[src/rtl/kbd_pkg.sv]
// kbd_pkg: shared decoder states and PS/2 scan-code constants.
package kbd_pkg;

    // Decoder states; PAUSE swallows the fixed-length Pause/Break tail.
    typedef enum logic [2:0] {
        ST_IDLE    = 3'd0,
        ST_EXT     = 3'd1,
        ST_BRK     = 3'd2,
        ST_EXT_BRK = 3'd3,
        ST_PAUSE   = 3'd4
    } kbd_state_t;

    // Prefix bytes
    localparam logic [7:0] PFX_E0 = 8'hE0;
    localparam logic [7:0] PFX_F0 = 8'hF0;
    localparam logic [7:0] PFX_E1 = 8'hE1;

    // Keyboard housekeeping bytes (BAT ok, ACK, echo, resend, errors)
    localparam logic [7:0] HK_BAT    = 8'hAA;
    localparam logic [7:0] HK_ACK    = 8'hFA;
    localparam logic [7:0] HK_ECHO   = 8'hEE;
    localparam logic [7:0] HK_RESEND = 8'hFE;
    localparam logic [7:0] HK_ERR0   = 8'h00;
    localparam logic [7:0] HK_ERR1   = 8'hFF;

    // Left and right shift make codes
    localparam logic [7:0] SHIFT_L = 8'h12;
    localparam logic [7:0] SHIFT_R = 8'h59;

    // Bytes following E1 in the Pause sequence
    localparam logic [2:0] PAUSE_SKIP = 3'd7;

    function automatic logic is_housekeeping(input logic [7:0] b);
        return (b == HK_BAT) || (b == HK_ACK) || (b == HK_ECHO) ||
               (b == HK_RESEND) || (b == HK_ERR0) || (b == HK_ERR1);
    endfunction

endpackage

[src/rtl/kbd_ascii_lut.sv]
// kbd_ascii_lut: combinational scan-code set 2 to ASCII translation.
// Letters honour shift; digits, space, enter and backspace are fixed.
// Extended, break and unmapped codes translate to 0x00.
module kbd_ascii_lut
    import kbd_pkg::*;
(
    input  logic [7:0] code,
    input  logic       ext,
    input  logic       brk,
    input  logic       shift,
    output logic [7:0] ascii
);

    logic [7:0] lower;

    // Map a make code to its unshifted character.
    always_comb begin
        lower = 8'h00;
        case (code)
            8'h1C: lower = 8'h61; 8'h32: lower = 8'h62; 8'h21: lower = 8'h63;
            8'h23: lower = 8'h64; 8'h24: lower = 8'h65; 8'h2B: lower = 8'h66;
            8'h34: lower = 8'h67; 8'h33: lower = 8'h68; 8'h43: lower = 8'h69;
            8'h3B: lower = 8'h6A; 8'h42: lower = 8'h6B; 8'h4B: lower = 8'h6C;
            8'h3A: lower = 8'h6D; 8'h31: lower = 8'h6E; 8'h44: lower = 8'h6F;
            8'h4D: lower = 8'h70; 8'h15: lower = 8'h71; 8'h2D: lower = 8'h72;
            8'h1B: lower = 8'h73; 8'h2C: lower = 8'h74; 8'h3C: lower = 8'h75;
            8'h2A: lower = 8'h76; 8'h1D: lower = 8'h77; 8'h22: lower = 8'h78;
            8'h35: lower = 8'h79; 8'h1A: lower = 8'h7A;
            8'h45: lower = 8'h30; 8'h16: lower = 8'h31; 8'h1E: lower = 8'h32;
            8'h26: lower = 8'h33; 8'h25: lower = 8'h34; 8'h2E: lower = 8'h35;
            8'h36: lower = 8'h36; 8'h3D: lower = 8'h37; 8'h3E: lower = 8'h38;
            8'h46: lower = 8'h39;
            8'h29: lower = 8'h20; 8'h5A: lower = 8'h0D; 8'h66: lower = 8'h08;
            default: lower = 8'h00;
        endcase
    end

    // Apply shift to letters and suppress extended/break events.
    always_comb begin
        ascii = lower;
        if (ext || brk)
            ascii = 8'h00;
        else if (shift && lower >= 8'h61 && lower <= 8'h7A)
            ascii = lower - 8'h20;
    end

endmodule

[src/rtl/kbd_scan_decoder.sv]
// kbd_scan_decoder: PS/2 scan-code byte stream to key events.
// Optional macro KBD_ASCII_EN adds a registered evt_ascii output.
//
// Event handshake: evt_valid stays high with evt_code/ext/brk stable until a
// cycle with evt_valid && evt_ready; that cycle transfers the event and may
// load a new one in the same edge. A new event arriving while the register is
// full and not being drained is dropped and sets the sticky overrun flag.
module kbd_scan_decoder
    import kbd_pkg::*;
#(
    parameter int TIMEOUT_CYCLES = 1000000,
    parameter int CNT_W          = 20
) (
    input  logic       clk,
    input  logic       rst_n,
    input  logic [7:0] code_in,
    input  logic       code_valid,
    input  logic       evt_ready,
    output logic       evt_valid,
    output logic [7:0] evt_code,
    output logic       evt_ext,
    output logic       evt_brk,
    output logic       shift,
`ifdef KBD_ASCII_EN
    output logic [7:0] evt_ascii,
`endif
    output logic       overrun,
    output logic       timeout
);

    localparam logic [CNT_W-1:0] CNT_LAST = CNT_W'(TIMEOUT_CYCLES - 1);
    localparam logic [CNT_W-1:0] CNT_MAX  = '1;

    kbd_state_t       state_q, state_d;
    logic [2:0]       skip_q, skip_d;
    logic [CNT_W-1:0] cnt_q, cnt_d;
    logic             gen_evt, gen_ext, gen_brk;
    logic [7:0]       gen_code;
    logic             to_fire;
    logic             from_idle;
    logic             shift_l, shift_r;
    logic             load;

    // BRK/EXT_BRK seeing E0/E1 is a protocol error: decode that byte afresh.
    assign from_idle = (state_q == ST_IDLE) ||
                       (((state_q == ST_BRK) || (state_q == ST_EXT_BRK)) &&
                        ((code_in == PFX_E0) || (code_in == PFX_E1)));

    // Next state, event generation and prefix timeout.
    always_comb begin
        state_d  = state_q;
        skip_d   = skip_q;
        cnt_d    = cnt_q;
        gen_evt  = 1'b0;
        gen_code = code_in;
        gen_ext  = 1'b0;
        gen_brk  = 1'b0;
        to_fire  = 1'b0;
        if (code_valid) begin
            cnt_d = '0;
            if (state_q == ST_PAUSE) begin
                if (skip_q == 3'd1) begin
                    gen_evt  = 1'b1;
                    gen_code = PFX_E1;
                    state_d  = ST_IDLE;
                end else begin
                    skip_d = skip_q - 3'd1;
                end
            end else if (from_idle) begin
                state_d = ST_IDLE;
                if (code_in == PFX_E0)
                    state_d = ST_EXT;
                else if (code_in == PFX_F0)
                    state_d = ST_BRK;
                else if (code_in == PFX_E1) begin
                    state_d = ST_PAUSE;
                    skip_d  = PAUSE_SKIP;
                end else if (!is_housekeeping(code_in))
                    gen_evt = 1'b1;
            end else if (state_q == ST_EXT) begin
                if (code_in == PFX_F0)
                    state_d = ST_EXT_BRK;
                else if (code_in != PFX_E0) begin
                    gen_evt = 1'b1;
                    gen_ext = 1'b1;
                    state_d = ST_IDLE;
                end
            end else begin
                gen_evt = 1'b1;
                gen_ext = (state_q == ST_EXT_BRK);
                gen_brk = 1'b1;
                state_d = ST_IDLE;
            end
        end else if (state_q != ST_IDLE) begin
            if (cnt_q == CNT_LAST) begin
                to_fire = 1'b1;
                state_d = ST_IDLE;
                cnt_d   = '0;
            end else if (cnt_q != CNT_MAX) begin
                cnt_d = cnt_q + 1'b1;
            end
        end else begin
            cnt_d = '0;
        end
    end

    // Decoder state, pause skip count, timeout counter and pulse.
    always_ff @(posedge clk or negedge rst_n) begin
        if (!rst_n) begin
            state_q <= ST_IDLE;
            skip_q  <= 3'd0;
            cnt_q   <= '0;
            timeout <= 1'b0;
        end else begin
            state_q <= state_d;
            skip_q  <= skip_d;
            cnt_q   <= cnt_d;
            timeout <= to_fire;
        end
    end

    // Shift tracking on every generated non-extended event, kept or dropped.
    always_ff @(posedge clk or negedge rst_n) begin
        if (!rst_n) begin
            shift_l <= 1'b0;
            shift_r <= 1'b0;
        end else if (gen_evt && !gen_ext) begin
            if (gen_code == SHIFT_L) shift_l <= !gen_brk;
            if (gen_code == SHIFT_R) shift_r <= !gen_brk;
        end
    end

    assign shift = shift_l | shift_r;
    assign load  = gen_evt && (!evt_valid || evt_ready);

`ifdef KBD_ASCII_EN
    logic [7:0] lut_ascii;

    kbd_ascii_lut u_ascii (
        .code  (gen_code),
        .ext   (gen_ext),
        .brk   (gen_brk),
        .shift (shift),
        .ascii (lut_ascii)
    );

    // ASCII travels with the event it was computed for.
    always_ff @(posedge clk or negedge rst_n) begin
        if (!rst_n)
            evt_ascii <= 8'h00;
        else if (load)
            evt_ascii <= lut_ascii;
    end
`endif

    // One-deep event holding register with sticky overrun.
    always_ff @(posedge clk or negedge rst_n) begin
        if (!rst_n) begin
            evt_valid <= 1'b0;
            evt_code  <= 8'h00;
            evt_ext   <= 1'b0;
            evt_brk   <= 1'b0;
            overrun   <= 1'b0;
        end else if (load) begin
            evt_valid <= 1'b1;
            evt_code  <= gen_code;
            evt_ext   <= gen_ext;
            evt_brk   <= gen_brk;
        end else begin
            if (gen_evt)
                overrun <= 1'b1;
            if (evt_ready)
                evt_valid <= 1'b0;
        end
    end

endmodule
[config.mk]
export PLATFORM = asap7
export DESIGN_NAME = kbd_scan_decoder
export DESIGN_NICKNAME = d
export VERILOG_FILES = /design/src/rtl/kbd_pkg.sv /design/src/rtl/kbd_ascii_lut.sv /design/src/rtl/kbd_scan_decoder.sv
export SDC_FILE = /design/constraint.sdc
export NUM_CORES = 1
export LEC_CHECK = 0
export BUFFER_PORTS_ARGS = -buffer_cell BUFx2_ASAP7_75t_R
export CAP_MARGIN = 20
export CELL_PAD_IN_SITES_DETAIL_PLACEMENT = 0
export CELL_PAD_IN_SITES_GLOBAL_PLACEMENT = 2
export CORE_ASPECT_RATIO = 0.7
export CORE_MARGIN = 1
export CORE_UTILIZATION = 40
export CORNER = TC
export DETAILED_ROUTE_END_ITERATION = 8
export GPL_ROUTABILITY_DRIVEN = 0
export GPL_TIMING_DRIVEN = 0
export PLACE_DENSITY_LB_ADDON = 0.1
export SLEW_MARGIN = 10
export SYNTH_ARGS = -nofsm -noshare
export SYNTH_HDL_FRONTEND = slang
export SYNTH_HIERARCHICAL = 1
export SYNTH_MINIMUM_KEEP_SIZE = 0
export SYNTH_SLANG_ARGS = --single-unit
[constraint.sdc]
# times in ps, capacitances in fF
create_clock -name clk -period 430 [get_ports clk]
set_input_delay 21.5 -clock clk [delete_from_list [all_inputs] [get_ports clk]]
set_output_delay 21.5 -clock clk [all_outputs]
set_load 3 [all_outputs]
==> results of run 1 <==
routing by layer:
metal  GRT usage (%)  wire length, um  up-vias
M1                 -                -      985
M2              19.4              357     1460
M3              9.74              274      110
M4              2.19               49       21
M5              1.88               17        0
M6                 0                0        0
M7                 0                0        -
registers in the layout (all words and copies together), names as in the netlist:
name and flops:
shift_r 1, overrun 1, timeout 1, evt_code 8, cnt_q 20, skip_q 3
shift_l 1, state_q 3, evt_ext 1, evt_valid 1, evt_brk 1
synthesized netlist by cell type:
library cell | number | area, sq um
XNOR2x2 | 3 | 0.481
OAI21x1 | 8 | 0.933
AND3x1 | 7 | 0.612
OA211x2 | 4 | 0.467
AND5x1 | 10 | 1.17
OR2x2 | 11 | 0.962
NOR2x2 | 1 | 0.146
BUFx2 | 9 | 0.656
AO31x2 | 2 | 0.467
NAND2x1 | 9 | 0.787
AOI22x1 | 1 | 0.146
OR3x1 | 13 | 1.14
AND2x2 | 6 | 0.525
DFFASRHQNx1 | 41 | 15.5
NOR2x1 | 7 | 0.612
AO22x1 | 1 | 0.131
BUFx3 | 3 | 0.262
INVx1 | 34 | 1.49
AND3x2 | 1 | 0.102
AOI221x1 | 1 | 0.204
OR4x1 | 7 | 0.714
OA21x2 | 7 | 0.714
AOI21x1 | 10 | 1.17
AND4x1 | 10 | 1.02
AO32x1 | 1 | 0.117
OAI22x1 | 1 | 0.146
AO33x2 | 1 | 0.146
XOR2x2 | 8 | 1.28
TIEHIx1 | 1 | 0.0437
NAND3x1 | 6 | 0.962
OR5x1 | 5 | 0.583
AO21x1 | 22 | 1.92
through the flow:
stage / area [sq um] / hold WS [ps] / instances
global route: 41.5 / 6.80 / 378
finish: 41.5 / 5.78 / 378
global placement: 40.6 / 55.9 / 369
floorplan: 37.4 / 0.337 / 291
CTS: 41.5 / 5.93 / 378
detailed placement: 40.6 / 56.4 / 369
cell type report:
class,instances,area [sq um]
fillers,483,43.4
multi-input cells,163,17.7
flip-flops and latches,41,15.5
tie cells,41,1.79
repair buffers,23,1.68
well taps,56,1.63
inverters,34,1.49
plain buffers,12,0.919
clock buffers,7,0.758
clock inverters,1,0.0729
repair_timing:
action | 4_1_cts | 5_1_grt
hold endpoints to repair | 3 | 0
setup buffers | 0 | 0
hold buffers | 1 | 0
path summary, 6_finish.rpt:
path	slack [ps]	from	to
max in group asynchronous	381	rst_n	evt_brk
min in group asynchronous	12	rst_n	state_q[1]
worst min-delay path	6	code_valid	timeout
worst max register to register	29	cnt_q[0]	cnt_q[10]
worst max-delay path	29	cnt_q[0]	cnt_q[10]
worst min register to register	55	overrun	overrun
worst max-delay path: stages (launching register included):
cell and delay (ps):
DFFASRHQNx1 79, OR5x1 61, OR5x1 51, BUFx3 25
OR5x1 47, BUFx3 26, NOR2x2 17, AND2x2 25
BUFx3 26, OR2x2 24
logic make-up after synthesis:
group / Yosys count
simple gates: 93
buf+inv: 46
flops: 41
xor+xnor: 11
compound gates: 59
other cells: 1
power by group through the flow:
stage	combinational [mW]	clock, mW	sequential [mW]
floorplan	0.0274	0	0.0868
global placement	0.0398	0	0.0875
detailed placement	0.0399	0	0.0875
CTS	0.0401	0.0712	0.0851
global route	0.0423	0.0743	0.0855
finish	0.0399	0.0697	0.0851
==> flow_summary.yaml, run 1 <==
pwr:
  power_density_nw_per_um2: 4690
  p_clk_share_pct: 35.8
  seqPwrFrac_pct: 43.7
  netSwitchingFraction_pct: 34.2
  p_comb_share_pct: 20.5
  power.internal_uw: 128
  p_leak_nw: 29.2
  power.switching_uw: 66.5
  vdd_drop_max_uv: 3000
  power.total_uw: 195
job:
  cap_violations: 0
floorplan:
  die_y_um: 9.90
  pin_count: 26
  core_area_sq_um: 84.9
  die_area_sq_um: 131
  num_rows: 28
  die_x_um: 13.3
  start_util_pct: 42.0
logic_synthesis:
  yosys_warnings: 32
  syn_area_per_cell_sq_um: 0.142
  seq_area_frac_synth_pct: 43.6
  synth_comb_area_leader: "simple AND/OR/NAND/NOR gates"
  synthAdderAreaFrac_pct: 0
  synth-seq-cells: 41
  netlist_area_sq_um: 35.6
  yosys.area_share.simple_pct: 26.2
  yosysUniqueCellTypes: 32
  synth-compound-area-share_pct: 18.4
  netlist_instances: 251
  synthXorXnorAreaFrac_pct: 4.95
sta:
  tns_ps: 0
  finClkSkew_ps: 3.13
  max_slew_margin_pct: 43.0
  finalCritPeriodShare_pct: 93.2
  fin_ws_ps: 29.1
  finalHoldViolCount: 0
  setup_viol: 0
  tightestPinTransition_ps: 183
  min_period_ps: 401
  rsz0062_at_grt: "false"
  fmax_mhz: 2490
  drv_slew: 0
status:
  outcome: "complete, no violations"
detailed_routing:
  drtPass1Iterations: 3
  wl_um: 699
  first_iter_violations: 80
  ant_nets: 0
  drcViolationCount: 0
  routedWlPerCell_um: 1.85
  via_count: 2576
  avgViaCountPerCell: 6.81
setup_path:
  end_kind: "register"
  cp.arrival_ps: 442
  crit_fanout: 10
  reg2regPathDepth: 9
  crit_path_start_kind: "register"
  cp_data_required_time_ps: 471
  crit_type: "register to register"
cells_and_area:
  layout_common_cells: "DFFASRHQNx1, TIEHIx1, INVx1"
  num-nets-final: 333
  drive_gt1_share_pct: 27.0
  area_growth_pct: 16.5
  diodes: 0
  post-route-util_pct: 48.9
grt:
  grt_max_degree: 42
  grt_pass1_vias: 2234
  grt_util_all_layers_pct: 6.68
  overflow: 0
  grt_pass1_wl_um: 1110
clock_tree:
  clock_latency_ps: 57
  cts-buffers-inserted: 5
  root_buffer: "BUFx4"
  clkSinkCount: 41
  ctsResizeCount: 0
  clk_path_buf_depth: 2
  cts_tree: "built"
  cts_htree_levels: 2
  clkTransAtPathRegs_ps: 24
placed_design:
  portBuffers: 22
  hpwl_um: 524
  post-place-ws_ps: 33.9
hold_path:
  hold_depth: 3
  hp-class: "input port to register"
No activity file was read; power rests on OpenSTA's default activity.
==> run 2, diff against run 1 <==
Settings changed: CORE_ASPECT_RATIO 0.7 to 1.5.
==> run 2 against run 1 <==
Compared with the run above:
- sequential power barely moved
- global-route usage fell by 0.14 points
- routed wire length fell by 2.9%
- combinational power barely moved
- worst hold slack got worse by 0.73 ps
- die area rose by 0.14%
- register-to-register slack got worse by 2 ps
- critical path depth did not move
- sequential cell count did not move
- clock skew rose by 0.47 ps
- maximum frequency fell by 0.59%
- critical endpoint unchanged
- largest cell class unchanged
- largest power group unchanged
- highest routed layer unchanged
==> flow_summary.yaml, run 2 (synthesis gave the netlist of run 1 again) <==
status:
  outcome: "complete, no violations"
cells_and_area:
  layout_common_cells: "DFFASRHQNx1, TIEHIx1, INVx1"
  fillerInstances: 493
  area_growth_pct: 18.8
  post-route-util_pct: 48.7
  largest_register_ffs: 20
  drive_gt1_share_pct: 27.0
  num-nets-final: 333
  top_regs: "cnt_q: 20 flops, evt_code: 8 flops"
  largest_register: "cnt_q"
  diodes: 0
clock_tree:
  root_buffer: "BUFx4"
  clkSinkCount: 41
  clk_path_buf_depth: 2
  clock_latency_ps: 57
  clkTransAtPathRegs_ps: 24
  postCtsSetupBuffers: 0
  cts_tree: "built"
  cts-buffers-inserted: 5
  cts_htree_levels: 2
grt:
  overflow: 0
  grt_pass1_vias: 2363
  grt_max_degree: 42
  grt_pass1_wl_um: 1100
  grt_util_all_layers_pct: 6.54
pwr:
  power_density_nw_per_um2: 4580
  vdd_drop_max_uv: 1610
  power.total_uw: 194
  p_leak_nw: 29.2
detailed_routing:
  ant_nets: 0
  routedWlPerCell_um: 1.67
  drcViolationCount: 0
  drtPass1Iterations: 3
  first_iter_violations: 49
  wl_um: 679
  avgViaCountPerCell: 6.21
  via_count: 2523
sta:
  setup_viol: 0
  rsz0062_at_grt: "false"
  drv_slew: 0
  max_slew_margin_pct: 43.1
  min_period_ps: 403
  finalCritPeriodShare_pct: 93.8
  finalHoldViolCount: 0
  tns_ps: 0
  tightestPinTransition_ps: 182
  finClkSkew_ps: 3.60
  fmax_mhz: 2480
placed_design:
  portBuffers: 22
  hpwl_um: 516
job:
  cap_violations: 0
setup_path:
  cp_data_required_time_ps: 472
  reg2regPathDepth: 9
  end_kind: "register"
  cp.arrival_ps: 446
  crit_type: "register to register"
  crit_fanout: 10
  crit_path_start_kind: "register"
floorplan:
  die_y_um: 13.6
  start_util_pct: 41.0
  core_area_sq_um: 87.0
  die_area_sq_um: 132
  num_rows: 42
  pin_count: 26
  die_x_um: 9.71
hold_path:
  hp-class: "input port to register"
  hold_depth: 3
==> run 2: worst max-delay path, cell delays in order, from the launching register on <==
cell	delay, ps
DFFASRHQNx1	79
OR5x1	63
OR5x1	52
BUFx3	26
OR5x1	47
BUFx3	27
NOR2x2	17
AND2x2	26
BUFx3	26
OR2x2	24
==> run 2: timing repair <==
item | 4_1_cts | 5_1_grt
gates resized for setup | 0 | 0
endpoints found under the hold margin | 3 | 0
hold buffers | 1 | 0
setup endpoints to repair | 0 | 0
==> run 2: routing by layer <==
metal  share of wire (%)  routed length, um  global-route usage (%)
M4                   5.7                 39                    2.02
M3                    56                379                    15.3
M5                   2.8                 19                    2.25
M2                    35                241                    12.0
M6                     0                  0                       0
M7                     0                  0                       0
==> run 2: cell type report <==
type                       count  area (sq um)  share of cell area [%]
tap                           84          2.45                    5.78
timing repair buffer          23          1.68                    3.96
clock buffer                   7         0.758                    1.79
multi-input combinational    163          17.7                    41.7
buffer                        12         0.919                    2.17
sequential                    41          15.5                    36.7
inverter                      34          1.49                    3.51
tie                           41          1.79                    4.23
clock inverter                 1        0.0729                   0.172
==> run 2: worst paths after layout <==
kind / from / to / slack, ps
setup / recovery: cnt_q[0] / cnt_q[10] / 27
hold reg to reg: overrun / overrun / 55
setup reg to reg: cnt_q[0] / cnt_q[10] / 27
min in group asynchronous: rst_n / cnt_q[3] / 12
max in group asynchronous: rst_n / skip_q[2] / 383
hold / removal: code_valid / timeout / 5
==> run 2: where the power goes <==
part	leakage, nW	switching (mW)	internal [mW]
sequential	6.40	0.00427	0.0808
combinational	21.8	0.0242	0.0154
clock	0.981	0.0371	0.0321
==> run 2: stage by stage <==
stage | instance area [sq um] | hold WS [ps] | setup slack, ps | cells
CTS | 42.4 | 3.90 | 26.2 | 406
floorplan | 37.4 | 0.337 | 55.1 | 291
detailed placement | 41.5 | 57.3 | 29.0 | 397
global route | 42.4 | 4.88 | 18.1 | 406
global placement | 41.5 | 56.2 | 30.2 | 397
finish | 42.4 | 5.05 | 26.7 | 406
==> run 3, diff against run 2 <==
Settings changed: CORE_ASPECT_RATIO 1.5 to default.
==> run 3 against run 2 <==
Compared with the run above:
- clock skew is 2.0 ps higher
- clock power shrank 14%
- critical endpoint unchanged
- sequential power decreased by 0.5%
- sequential share of layout area up 0.54 points
- cell count fell by 3.9%
- clock-buffer cell count stayed put
- highest routed layer unchanged
- largest power group unchanged
- worst hold slack worse by 0.47 ps
- total power down 5.5%
- utilization shrank 0.31 points
- die area decreased by 0.60%
- largest cell class unchanged
==> flow_summary.yaml, run 3 (synthesis gave the netlist of run 1 again) <==
placed_design:
  post-place-ws_ps: 33.8
  hpwl_um: 477
  portBuffers: 22
hold_path:
  hp-class: "input port to register"
sta:
  max_slew_margin_pct: 42.5
  tns_ps: 0
  min_period_ps: 401
  finalCritPeriodShare_pct: 93.2
  fmax_mhz: 2500
  finClkSkew_ps: 5.61
  rsz0062_at_grt: "false"
  finalHoldViolCount: 0
  fin_ws_ps: 29.4
  tightestPinTransition_ps: 184
  setup_viol: 0
  drv_slew: 0
detailed_routing:
  wl_um: 640
  drtPass1Iterations: 3
  drcViolationCount: 0
  first_iter_violations: 75
  routedWlPerCell_um: 1.64
  wl_m4_um: 40
  ant_nets: 0
  avgViaCountPerCell: 6.33
  wirelength_m2_um: 293
  wl_m3_um: 288
  via_count: 2469
floorplan:
  die_area_sq_um: 131
  die_x_um: 11.4
  die_y_um: 11.4
  core_area_sq_um: 86.3
  num_rows: 34
  start_util_pct: 41.3
  pin_count: 26
clock_tree:
  clock_latency_ps: 55
  clkTransAtPathRegs_ps: 38
  clk_path_buf_depth: 2
  cts-buffers-inserted: 5
  cts_htree_levels: 2
  root_buffer: "BUFx2"
  cts_tree: "built"
  clkSinkCount: 41
setup_path:
  r2r_start: "cnt_q[0]"
  r2r_slack_ps: 29
  crit_fanout: 10
  crit_path_start_kind: "register"
  end_kind: "register"
  crit_type: "register to register"
  r2r-end: "cnt_q[10]"
  reg2regPathDepth: 9
  cp.arrival_ps: 444
  crit_start: "cnt_q[0]"
  cp_data_required_time_ps: 473
  critPathCapture: "cnt_q[10]"
cells_and_area:
  num-nets-final: 333
  top_regs: "cnt_q: 20 flops, evt_code: 8 flops"
  drive_gt1_share_pct: 27.0
  post-route-util_pct: 48.4
  largest_register_ffs: 20
  area_growth_pct: 17.1
  largest_register: "cnt_q"
  layout_common_cells: "DFFASRHQNx1, TIEHIx1, BUFx2"
  diodes: 0
job:
  cap_violations: 0
grt:
  grt_pass1_wl_um: 1080
  grt_max_degree: 42
  overflow: 0
  grt_pass1_vias: 2275
  grt_util_all_layers_pct: 6.17
status:
  outcome: "complete, no violations"
pwr:
  vdd_drop_max_uv: 1360
  power_density_nw_per_um2: 4390
  p_leak_nw: 28.9
run 3: cell types whose count changed in the layout (fill, tap and decap cells not counted):
cell	before	now
BUFx2	33	38
BUFx4	5	0
run 3: cell type report:
| class | count | area [sq um] |
|---|---|---|
| tie | 41 | 1.79 |
| timing repair buffer | 23 | 1.68 |
| fill | 484 | 44.5 |
| inverter | 34 | 1.49 |
| tap | 68 | 1.98 |
| buffer | 12 | 0.919 |
| multi-input combinational | 163 | 17.7 |
| clock buffer | 7 | 0.612 |
| clock inverter | 1 | 0.0729 |
| sequential | 41 | 15.5 |
run 3: repair_timing:
action | in CTS | in global routing
setup buffers | 0 | 0
hold endpoints to repair | 14 | 0
resized for setup | 0 | 0
hold buffers | 1 | 0
run 3: critical path, cell delays in order (launching register included):
cell and delay, ps:
DFFASRHQNx1 83, OR5x1 61, OR5x1 51, BUFx3 26, OR5x1 47, BUFx3 27, NOR2x2 17, AND2x2 25
BUFx3 26, OR2x2 23
run 3: metal layers:
metal / part of all wire (%) / track usage [%]
M2: 46 / 15.9
M3: 45 / 10.8
M4: 6.3 / 1.83
M5: 2.8 / 1.83
M6: 0 / 0
M7: 0 / 0
run 3: worst min-delay path by stage:
stage | startpoint | end | cells past startpoint
2_1_floorplan | rst_n | cnt_q[0] | 0
3_3_place_gp | overrun | overrun | 1
3_5_place_dp | overrun | overrun | 1
4_1_cts | code_valid | timeout | 3
5_1_grt | code_valid | timeout | 3
6_report | code_valid | timeout | 3
run 3: report_power, final:
part,internal [mW],switching (mW),total [mW]
sequential,0.0804,0.00422,0.0846
combinational,0.0154,0.0239,0.0393
clock,0.0229,0.0365,0.0593
total,0.119,0.0646,0.183
run 3: per-stage QoR:
stage / total power [mW] / area (sq um) / std cells / hold slack [ps]
2_1_floorplan: 0.114 / 37.4 / 291 / 0.337
3_3_place_gp: 0.127 / 41.0 / 381 / 56.0
3_5_place_dp: 0.127 / 41.0 / 381 / 56.2
4_1_cts: 0.185 / 41.7 / 390 / 2.20
5_1_grt: 0.190 / 41.7 / 390 / 2.36
6_report: 0.183 / 41.7 / 390 / 4.58
